### src/rtl/avg_filter_pkg.sv
// rtl/avg_filter_pkg.sv - shared state encoding and default widths for the averaging stage
package avg_filter_pkg;

    // Defaults shared with control_fsm and the compare stage
    localparam int AVG_DATA_W    = 12;
    localparam int AVG_TAPS_LOG2 = 2;

    typedef enum logic [1:0] {
        ST_IDLE = 2'd0,
        ST_FILL = 2'd1,
        ST_CALC = 2'd2,
        ST_DONE = 2'd3
    } avg_state_t;

    // A single-tap build still needs a 1-bit counter to stay a legal vector
    function automatic int cnt_width(input int taps_log2);
        return (taps_log2 > 0) ? taps_log2 : 1;
    endfunction

endpackage

### src/rtl/avg_filter.sv
// rtl/avg_filter.sv - block-averaging filter: collects 2**TAPS_LOG2 samples, outputs rounded mean
module avg_filter
    import avg_filter_pkg::*;
#(
    parameter int DATA_W    = AVG_DATA_W,
    parameter int TAPS_LOG2 = AVG_TAPS_LOG2
) (
    input  logic              clk,
    input  logic              reset,
    input  logic              filter_enable,
    input  logic [DATA_W-1:0] sample_in,
    input  logic              sample_valid,
    output logic              sample_ready,
    output logic [DATA_W-1:0] filter_out,
    output logic              filter_done,
    output logic              busy
);

    localparam int N     = 1 << TAPS_LOG2;
    localparam int SUM_W = DATA_W + TAPS_LOG2;
    localparam int CNT_W = cnt_width(TAPS_LOG2);

    // Half an LSB of the result; zero when a single sample passes straight through
    localparam logic [SUM_W-1:0] ROUND    = SUM_W'(N >> 1);
    localparam logic [CNT_W-1:0] CNT_LAST = CNT_W'(N - 1);
    localparam logic [CNT_W-1:0] CNT_ONE  = CNT_W'(1);

    avg_state_t        state;
    logic [SUM_W-1:0]  sum;
    logic [CNT_W-1:0]  cnt;
    logic              accept;
    logic [SUM_W-1:0]  sum_rounded;

    assign accept = sample_valid & sample_ready;

    // The full-scale sum plus the rounding constant still fits SUM_W bits, so no carry is lost
    assign sum_rounded = sum + ROUND;

    // Sequencer, accumulator and result register
    always_ff @(posedge clk or posedge reset) begin
        if (reset) begin
            state      <= ST_IDLE;
            sum        <= '0;
            cnt        <= '0;
            filter_out <= '0;
        end else begin
            case (state)
                ST_IDLE: begin
                    if (filter_enable) begin
                        state <= ST_FILL;
                        sum   <= '0;
                        cnt   <= '0;
                    end
                end
                ST_FILL: begin
                    // Dropping enable abandons the window even if a sample lands this cycle
                    if (!filter_enable) begin
                        state <= ST_IDLE;
                    end else if (accept) begin
                        sum <= sum + SUM_W'(sample_in);
                        cnt <= cnt + CNT_ONE;
                        if (cnt == CNT_LAST) begin
                            state <= ST_CALC;
                        end
                    end
                end
                ST_CALC: begin
                    filter_out <= DATA_W'(sum_rounded >> TAPS_LOG2);
                    state      <= ST_DONE;
                end
                ST_DONE: begin
                    state <= ST_IDLE;
                end
                default: begin
                    state <= ST_IDLE;
                end
            endcase
        end
    end

    // Handshake and status are pure decodes of the registered state
    assign sample_ready = (state == ST_FILL);
    assign filter_done  = (state == ST_DONE);
    assign busy         = (state != ST_IDLE);

endmodule

### config.mk
export PLATFORM = ihp-sg13g2
export DESIGN_NAME = avg_filter
export DESIGN_NICKNAME = d
export VERILOG_FILES = /design/src/rtl/avg_filter_pkg.sv /design/src/rtl/avg_filter.sv
export SDC_FILE = /design/constraint.sdc
export NUM_CORES = 1
export LEC_CHECK = 0
export BUFFER_PORTS_ARGS = -buffer_cell sg13g2_buf_1
export CAP_MARGIN = 25
export CORE_ASPECT_RATIO = 1.5
export CORE_MARGIN = 30
export CORE_UTILIZATION = 30
export DETAILED_ROUTE_END_ITERATION = 10
export SLEW_MARGIN = 20
export SYNTH_ARGS = -nofsm -noshare
export SYNTH_HDL_FRONTEND = slang
export SYNTH_SLANG_ARGS = --single-unit
### constraint.sdc
create_clock -name clk -period 3.5 [get_ports clk]
set_input_delay 0.525 -clock clk [delete_from_list [all_inputs] [get_ports clk]]
set_output_delay 0.525 -clock clk [all_outputs]
set_load 0.05 [all_outputs]
==> out/qor.yml, run 1 <==
power.net_switching_mw: 0.268
post_layout_nonfiller_instances: 328
drt_iter0_markers: 118
start_kind: "input port"
skew_ns: 0.00690
gpl.final_weighted_congestion: 0.496
timing.final.max_slew_violations: 0
worst_slew_pin_slew_ns: 0.351
filler_cell_count: 859
period_share_pct: 54.2
fmax_mhz: 528
path_max_fanout: 5
gr-total-overflow: 0
placement_stage_cell_area_um2: 4090
dieArea_um2: 30300
share_clk_of_total_power_pct: 17.9
run_status: "finished clean"
fanout_violations: 0
dr_total_vias: 1982
grt_use_total_pct: 3.50
place.port_buffers: 30
cts_buffers: 9
start_of_the_worst_register_to_register_path: "sum[2]$_DFFE_PP0P_"
intPower_mw: 0.713
setup_slack_ns: 1.60
diodes_inserted: 0
min_path_type: "flop to flop"
number_of_placed_instances_taps_included: 317
die_h_um: 199
tap_cells: 0
report.final.setup_viol: 0
final_number_of_hold_violating_endpoints: 0
clock_insertion_delay_at_the_later_pin_of_the_skew_report_ns: 0.22
syn-num-nets: 298
pre_cts_slack_ns: 1.38
worst_path_largest_cell_delay_ns: 0.22
rsz0062_at_grt: "no"
ant_nets: 0
worstPathRequired_ns: 3.59
final_layout_size_suffix_gt1_share_pct: 4.57
first_pass_iters: 4
cts_resized: 0
vdd_drop_max_mv: 1.16
power_frac_seq_pct: 59.2
initial_antenna_violation_count: 0
postRouteWirelength_um: 7390
syn-instance-count: 282
wl_metal4_um: 168
min-delay-start: "filter_out[6]$_DFFE_PP0P_"
ioPinCount: 31
crit_path_cell_trace: "buf_1 -> a22oi_1 -> o21ai_1 -> a221oi_1 -> a21o_2 -> nor3_2 -> o21ai_1 -> a22oi_1 -> or3_1 -> a22oi_1"
fp.dieW_um: 153
min_period_ns: 1.90
num_rows: 36
grt_start_max_net_pins: 9
postCtsSetupRepairBufs: 0
final_cell_area_um2: 4230
cts_tree: "built"
drc_errors: 0
critical-path-top-delay-family: "compound AO/OA/AOI/OAI gates"
crit_top_cell: "a22oi_1"
drt-vias-per-instance: 6.04
net_switching_fraction_of_the_power_pct: 27.3
design.core.area_um2: 12500
cts_htree_levels: 3
count_of_nets_after_finishing: 344
floorplan.initialDensity_pct: 30.7
critical_path.startpoint: "sample_in[0]"
data_arrival_time_of_the_worst_path_ns: 1.98
dp_hpwl_um: 6170
routedWlPerCell_um: 22.5
number_of_buffers_on_the_longest_clock_path: 2
crit_type: "input port to flop"
p_leak_nw: 529
route.metal3.wl_um: 2720
ys.warnings.count: 1
path_buf_inv: 1
vias_in_the_first_global_route: 1937
report.power.total_mw: 0.981
post_cts_hold_buffer_count: 0
flip_flop_and_latch_count_after_synthesis: 30
power_frac_comb_pct: 22.9
slowest_stage: "a221oi_1"
totalNegativeSetupSlack_ns: 0
clock-root-buffer: "buf_4"
areaGrowthSynthToFinish_pct: 9.79
maxCapViolations: 0
yosysSeqAreaShare_pct: 38.1
end_kind: "flop"
detailed_routing_wirelength_on_metal2_um: 4500
max_slew_margin_pct: 86.0
syn_area_per_cell_um2: 13.7
yosys_cell_types: 31
clk_transition_reported_paths_ns: 0.04
power_per_cell_area_nw_per_um2: 232
global_route_wire_length_before_repair_um: 12100
cts.sinks: 30
synthesized_cell_area_um2: 3850
[layout make-up]
cell class,count,area (um^2),share of cell area [%]
clock inverter,2,10.9,0.257
clock buffer,9,131,3.09
timing repair buffer,46,334,7.89
inverter,18,98.0,2.32
multi-input combinational,223,2190,51.7
sequential,30,1470,34.7
[cells in the mapped netlist, drive strengths merged]
master	n	area, um^2
a21o	9	116
a21oi	14	132
a221oi	9	131
a22oi	7	75.9
and2	9	81.6
and3	2	25.4
buf	11	98.0
dfrbpq	30	1470
inv	18	98.0
mux2	1	18.1
nand2	40	290
nand2b	6	59.9
nand3	16	145
nand3b	3	38.1
nand4	8	87.1
nor2	20	145
nor2b	2	18.1
nor3	9	96.2
nor4	1	10.9
o21ai	41	372
or2	5	45.4
or3	4	52.6
xnor2	13	189
xor2	4	58.1
[metal layers]
layer | up-vias | share of wire [%] | global-route usage, %
Metal2 | 846 | 61 | 10.2
Metal5 | - | 0 | 0
Metal1 | 1101 | - | -
Metal4 | 0 | 2.3 | 0
Metal3 | 35 | 37 | 4.57
[sequential cells by signal, summed over array words and instances (netlist names)]
| name | flops |
|---|---|
| cnt | 2 |
| filter_out | 12 |
| state | 2 |
| sum | 14 |
[power groups by stage]
| stage | sequential (mW) | clock (mW) | combinational (mW) |
|---|---|---|---|
| 5_1_grt | 0.588 | 0.195 | 0.254 |
| 3_3_place_gp | 0.585 | 0 | 0.223 |
| 6_report | 0.581 | 0.175 | 0.225 |
| 2_1_floorplan | 0.619 | 0 | 0.134 |
| 3_5_place_dp | 0.587 | 0 | 0.228 |
| 4_1_cts | 0.582 | 0.180 | 0.228 |
[cells by family (layout without fill, tap and decap cells)]
group | after synthesis | count (layout) | share of synthesized area (%)
buffers and inverters | 29 | 75 | 5.09
and+or+nand+nor | 125 | 125 | 28.4
xor gates and xnor gates | 17 | 17 | 6.40
DFF | 30 | 30 | 38.1
muxes | 1 | 1 | 0.471
AOI/OAI and AO/OA | 80 | 80 | 21.5
[stage by stage]
stage                     util [%]  hold slack (ns)
after global placement        32.6            0.271
after global routing          33.7            0.301
final                         33.7            0.279
after CTS                     33.7            0.284
after detailed placement      32.6            0.275
after floorplan                  -            0.282
[worst register-to-register path, stage delays in order, from the launching register on]
cell and delay, ns:
dfrbpq_1 0.23, buf_1 0.13, or2_1 0.13, and2_1 0.09, a221oi_1 0.21, a21o_2 0.20
nor3_2 0.05, o21ai_1 0.22, a22oi_1 0.15, or3_1 0.17, a22oi_1 0.08
[worst paths after layout]
check / to / slack (ns) / cells after the start
worst max-delay path: sum[13]$_DFFE_PP0P_ / 1.60 / 10
worst min-delay path: filter_out[6]$_DFFE_PP0P_ / 0.28 / 2
worst max register to register: sum[13]$_DFFE_PP0P_ / 1.70 / 10
worst min register to register: filter_out[6]$_DFFE_PP0P_ / 0.28 / 2
max in group asynchronous: sum[3]$_DFFE_PP0P_ / 2.38 / 4
min in group asynchronous: cnt[0]$_DFFE_PP0P_ / 0.55 / 2
[placed cells by master (no fill, tap or decap), types with 13 or more instances in the layout]
cell type / count
a21oi_1: 13
buf_1: 46
dfrbpq_1: 30
inv_1: 20
nand2_1: 40
nand3_1: 16
nor2_1: 20
o21ai_1: 41
xnor2_1: 13
Note: power is estimated with default switching activity, not from simulation.
==> run 2, diff against run 1 <==
==> constraint.sdc (replaced) <==
create_clock -name clk -period 1.8 [get_ports clk]
set_input_delay 0.27 -clock clk [delete_from_list [all_inputs] [get_ports clk]]
set_output_delay 0.27 -clock clk [all_outputs]
set_load 0.05 [all_outputs]
==> run 2 against run 1 <==
Setup slack worse by 1.5 ns. Via count is 3.3% higher. Critical path depth is 1 lower. Highest routed layer unchanged.
==> out/qor.yml, run 2 (synthesis results as in run 1) <==
tap_cells: 0  # unchanged
number_of_buffers_on_the_longest_clock_path: 2  # unchanged
p_leak_nw: 522  # was 529 nW
drt_iter0_markers: 115  # was 118
gpl.final_weighted_congestion: 0.496  # about the same
post_cts_hold_buffer_count: 0  # unchanged
final-seq-area_um2: 1470  # about the same
final_layout_size_suffix_gt1_share_pct: 5.31  # was 4.57%
rsz0062_at_grt: "yes"  # was no
num_rows: 36  # unchanged
routedWlPerCell_um: 22.2  # was 22.5 um
worst_slew_pin_slew_ns: 0.351  # about the same
drt-vias-per-instance: 6.04  # about the same
global_route_wire_length_before_repair_um: 11900  # was 12100 um
ant_nets: 0  # unchanged
drc_errors: 0  # unchanged
r2r_slack_ns: 0.13  # was 1.70 ns
final_number_of_hold_violating_endpoints: 0  # unchanged
areaGrowthSynthToFinish_pct: 12.1  # was 9.79%
grt_start_max_net_pins: 9  # unchanged
die_h_um: 199  # unchanged
data_arrival_time_of_the_worst_path_ns: 1.76  # was 1.98 ns
final_cell_area_um2: 4320  # was 4230 um^2
flip_flop_count_of_the_largest_register_all_copies_and_words_added: 14  # unchanged
max_slew_margin_pct: 86.0  # about the same
cts_htree_levels: 3  # unchanged
timing.final.max_slew_violations: 0  # unchanged
clock-root-buffer: "buf_4"  # unchanged
pre_cts_slack_ns: -0.0149  # was 1.38 ns
min_path_type: "input port to flop"  # was flop to flop
cts.sinks: 30  # unchanged
fanout_violations: 0  # unchanged
path_max_fanout: 3  # was 5
gr-total-overflow: 0  # unchanged
finalHoldWorstSlack_ns: 0.275  # was 0.279 ns
fmax_mhz: 599
floorplan.initialDensity_pct: 30.7  # unchanged
count_of_nets_after_finishing: 355  # was 344
mostFrequentLayoutCell: "buf_1"  # unchanged
min_period_ns: 1.67
reg_top3: "sum x14, filter_out x12"  # unchanged
vdd_drop_max_mv: 3.85  # was 1.16 mV
fp.dieW_um: 153  # unchanged
report.final.setup_viol: 0  # unchanged
ioPinCount: 31  # unchanged
clk_transition_reported_paths_ns: 0.04  # about the same
crit_type: "flop to flop"  # was input port to flop
setup_slack_ns: 0.129  # was 1.60 ns
largest-register: "sum"  # unchanged
cts_tree: "built"  # unchanged
cts_buffers: 9  # unchanged
maxCapViolations: 0  # unchanged
dr_total_vias: 2048  # was 1982
start_kind: "flop"  # was input port
skew_ns: 0.00686  # was 0.00690 ns
initial_antenna_violation_count: 0  # unchanged
vias_in_the_first_global_route: 1887  # was 1937
multi_input_combinational_cell_area_um2: 2190  # about the same
filler_cell_count: 859  # unchanged
placement_stage_cell_area_um2: 4150  # was 4090 um^2
worstPathRequired_ns: 1.89  # was 3.59 ns
postRouteWirelength_um: 7530  # was 7390 um
period_share_pct: 92.8
clock_insertion_delay_at_the_later_pin_of_the_skew_report_ns: 0.22  # about the same
totalNegativeSetupSlack_ns: 0  # unchanged
power_per_cell_area_nw_per_um2: 444  # was 232 nW/um^2
first_pass_iters: 4  # unchanged
final_cell_mix: "buf_1, o21ai_1, nand2_1, dfrbpq_1"  # unchanged
dieArea_um2: 30300  # unchanged
design.core.area_um2: 12500  # unchanged
diodes_inserted: 0  # unchanged
dp_hpwl_um: 6300  # was 6170 um
run_status: "finished clean"  # unchanged
grt_use_total_pct: 3.43  # was 3.50%
end_kind: "flop"  # unchanged
place.port_buffers: 30  # unchanged
==> run 2: cell types whose count changed in the layout (fill, tap and decap cells not counted), sizes merged <==
cell  delta
buf     +11
==> run 2: power by group <==
| group | internal (mW) | switching (mW) | total [mW] |
|---|---|---|---|
| logic | 0.146 | 0.299 | 0.446 |
| registers | 1.06 | 0.0694 | 1.13 |
| clock network | 0.186 | 0.156 | 0.342 |
==> run 2: final timing paths <==
path,startpoint,end,cells past startpoint
worst max-delay path,sum[1]$_DFFE_PP0P_,sum[11]$_DFFE_PP0P_,9
worst min-delay path,filter_enable,state[0]$_DFFE_PP0P_,3
worst max register to register,sum[1]$_DFFE_PP0P_,sum[11]$_DFFE_PP0P_,9
worst min register to register,filter_out[0]$_DFFE_PP0P_,filter_out[0]$_DFFE_PP0P_,2
max in group asynchronous,reset,sum[0]$_DFFE_PP0P_,4
min in group asynchronous,reset,cnt[1]$_DFFE_PP0P_,2
==> run 2: timing repair <==
action,4_1_cts,5_1_grt
endpoints found under the setup margin,0,2
resized for setup,0,2
setup buffers,0,3
endpoints found under the hold margin,0,0
==> run 2: layer usage <==
metal	routed length, um	vias to the layer above	GRT usage, %
Metal5	0	-	0
Metal4	209	0	0
Metal3	2700	47	4.28
Metal2	4620	870	10.2
Metal1	-	1131	-
==> run 2: metrics by stage <==
stage | util [%] | power [mW] | std cells
CTS | 34.2 | 1.93 | 336
floorplan | - | 1.46 | 282
global route | 34.4 | 2.03 | 339
global placement | 33.1 | 1.58 | 325
finish | 34.4 | 1.92 | 339
detailed placement | 33.1 | 1.59 | 325
==> run 2: layout make-up <==
cell class	instances	share of cell area [%]
multi-input cells	223	50.8
clock buffers	9	3.02
inverters	18	2.27
repair buffers	57	9.62
clock inverters	2	0.252
flip-flops and latches	30	34.1
==> run 2: critical path, stage by stage, from the launching register on <==
cell      delay, ns
dfrbpq_2       0.19
a22oi_1        0.15
o21ai_1        0.13
a221oi_1       0.23
a21o_1         0.15
a221oi_1       0.11
nand2b_2       0.16
a221oi_1       0.20
a21o_1         0.16
a22oi_1        0.06
==> run 3, diff against run 2 <==
--- a/config.mk
+++ b/config.mk
@@ -8,7 +8,7 @@
 export BUFFER_PORTS_ARGS = -buffer_cell sg13g2_buf_1
 export CAP_MARGIN = 25
 export CORE_ASPECT_RATIO = 1.5
-export CORE_MARGIN = 30
+export CORE_MARGIN = 17
 export CORE_UTILIZATION = 30
 export DETAILED_ROUTE_END_ITERATION = 10
 export SLEW_MARGIN = 20
==> run 3 against run 2 <==
Flip-flop and latch count did not move. Combinational power increased by 1%. Largest power group unchanged. Setup slack got worse by 0.0033 ns. Highest routed layer unchanged. Largest cell class unchanged.
==> out/qor.yml, run 3 (synthesis results as in run 1) <==
routedWlPerCell_um: 21.2  # was 22.2 um
grt_start_max_net_pins: 9  # unchanged
flip_flop_count_of_the_largest_register_all_copies_and_words_added: 14  # unchanged
number_of_buffers_on_the_longest_clock_path: 2  # unchanged
filler_cell_count: 866  # was 859
count_of_nets_after_finishing: 358  # was 355
largest-register: "sum"  # unchanged
placement_stage_cell_area_um2: 4140  # was 4150 um^2
crit_type: "flop to flop"  # unchanged
design.core.area_um2: 12500  # unchanged
areaGrowthSynthToFinish_pct: 13.1  # was 12.1%
data_arrival_time_of_the_worst_path_ns: 1.77  # was 1.76 ns
p_leak_nw: 519  # was 522 nW
final_cell_mix: "buf_1, o21ai_1, nand2_1, dfrbpq_1, inv_1"  # was buf_1, o21ai_1, nand2_1, dfrbpq_1
maxCapViolations: 0  # unchanged
first_pass_iters: 4  # unchanged
max_slew_margin_pct: 83.4  # was 86.0%
power_frac_seq_pct: 58.8  # was 58.9%
rr_worst_depth: 12  # was 9
num_rows: 36  # unchanged
grt_use_total_pct: 4.56  # was 3.43%
timing.final.max_slew_violations: 0  # unchanged
multi_input_combinational_cell_area_um2: 2200  # was 2190 um^2
pre_cts_slack_ns: -0.0232  # was -0.0149 ns
rsz0062_at_grt: "no"  # was yes
gpl.final_weighted_congestion: 0.460  # was 0.496
vias_in_the_first_global_route: 1934  # was 1887
end_kind: "flop"  # unchanged
cts_buffers: 9  # unchanged
power_per_cell_area_nw_per_um2: 441  # was 444 nW/um^2
start_kind: "flop"  # unchanged
tap_cells: 0  # unchanged
report.final.setup_viol: 0  # unchanged
setup_slack_ns: 0.126  # was 0.129 ns
dieArea_um2: 21900  # was 30300 um^2
power.net_switching_mw: 0.524  # about the same
min_path_type: "input port to flop"  # unchanged
floorplan.initialDensity_pct: 30.7  # unchanged
fanout_violations: 0  # unchanged
r2r_slack_ns: 0.13  # about the same
period_share_pct: 93.0  # was 92.8%
mostFrequentLayoutCell: "buf_1"  # unchanged
cts_tree: "built"  # unchanged
postRouteWirelength_um: 7240  # was 7530 um
net_switching_fraction_of_the_power_pct: 27.3  # about the same
ant_nets: 0  # unchanged
route.metal3.wl_um: 2710  # was 2700 um
dr_total_vias: 2065  # was 2048
ioPinCount: 31  # unchanged
clock_insertion_delay_at_the_later_pin_of_the_skew_report_ns: 0.22  # about the same
detailed_routing_wirelength_on_metal2_um: 4430  # was 4620 um
fp.dieW_um: 127  # was 153 um
hold-path-cell-count: 3  # unchanged
final_number_of_hold_violating_endpoints: 0  # unchanged
fmax_mhz: 597  # was 599 MHz
final_cell_area_um2: 4360  # was 4320 um^2
reg_top3: "sum x14, filter_out x12"  # unchanged
wl_metal4_um: 103  # was 209 um
top_signal_layer_used: "Metal4"  # unchanged
place.port_buffers: 30  # unchanged
diodes_inserted: 0  # unchanged
min_period_ns: 1.67  # about the same
dp_hpwl_um: 5840  # was 6300 um
cts_htree_levels: 3  # unchanged
drt_iter0_markers: 101  # was 115
finalHoldWorstSlack_ns: 0.276  # was 0.275 ns
path_max_fanout: 4  # was 3
final-seq-area_um2: 1470  # unchanged
worstPathRequired_ns: 1.89  # about the same
cts.sinks: 30  # unchanged
clock-root-buffer: "buf_4"  # unchanged
share_clk_of_total_power_pct: 17.7  # was 17.8%
gr-total-overflow: 0  # unchanged
post_cts_hold_buffer_count: 0  # unchanged
worst_slew_pin_slew_ns: 0.417  # was 0.351 ns
drc_errors: 0  # unchanged
drt-vias-per-instance: 6.04  # about the same
power_frac_comb_pct: 23.5  # was 23.2%
clk_transition_reported_paths_ns: 0.04  # about the same
skew_ns: 0.00357  # was 0.00686 ns
die_h_um: 173  # was 199 um
final_layout_size_suffix_gt1_share_pct: 6.73  # was 5.31%
vdd_drop_max_mv: 1.68  # was 3.85 mV
intPower_mw: 1.40  # was 1.39 mW
global_route_wire_length_before_repair_um: 11400  # was 11900 um
initial_antenna_violation_count: 0  # unchanged
run_status: "finished clean"  # unchanged
run 3: changes by cell type in the layout (fill, tap and decap cells not counted):
cell and change:
buf_2 +2, nor2_2 +1, nor2b_1 -1, nor2b_2 +1
nor2_1 -1, buf_4 +1
run 3: power groups by stage:
stage,clock network [mW],registers [mW],logic [mW]
2_1_floorplan,0,1.20,0.261
3_3_place_gp,0,1.14,0.435
3_5_place_dp,0,1.14,0.443
4_1_cts,0.353,1.13,0.444
5_1_grt,0.379,1.14,0.496
6_report,0.341,1.13,0.451
run 3: what timing repair did:
action                     in CTS  in global routing
resized for setup               0                  4
setup buffers                   0                  8
setup endpoints to repair       0                  4
run 3: cell type report:
| type | instances | area share (%) |
|---|---|---|
| clock buffer | 9 | 3.00 |
| clock inverter | 2 | 0.250 |
| inverter | 18 | 2.25 |
| multi-input combinational | 223 | 50.5 |
| sequential | 30 | 33.7 |
| timing repair buffer | 60 | 10.3 |
run 3: worst paths after layout:
path | from | endpoint
max reg2reg | sum[0]$_DFFE_PP0P_ | sum[10]$_DFFE_PP0P_
min reg2reg | filter_out[0]$_DFFE_PP0P_ | filter_out[0]$_DFFE_PP0P_
min | filter_enable | state[0]$_DFFE_PP0P_
max | sum[0]$_DFFE_PP0P_ | sum[10]$_DFFE_PP0P_
min in group asynchronous | reset | cnt[0]$_DFFE_PP0P_
max in group asynchronous | reset | sum[0]$_DFFE_PP0P_
run 3: through the flow:
step / setup TNS (ns) / utilization [%] / cells / power [mW]
after global placement: 0 / 33.0 / 323 / 1.57
after global routing: 0 / 34.8 / 342 / 2.02
after detailed placement: -0.0487 / 33.0 / 323 / 1.58
after floorplan: 0 / - / 282 / 1.46
after CTS: 0 / 34.2 / 334 / 1.93
final: 0 / 34.8 / 342 / 1.92
run 3: worst max-delay path, stage by stage (launching register included):
cell and delay [ns]:
dfrbpq_1 0.20, a22oi_1 0.11, nor3_2 0.17, a22oi_1 0.15, a21o_1 0.16, a221oi_1 0.21
nand2b_2 0.16, buf_1 0.07, buf_1 0.06, buf_1 0.07, a221oi_1 0.04, nor2_1 0.09
o21ai_1 0.05
run 3: layer usage:
layer | vias up | GRT usage (%)
Metal1 | 1129 | -
Metal2 | 899 | 13.3
Metal3 | 37 | 5.77
Metal4 | 0 | 0
Metal5 | - | 0
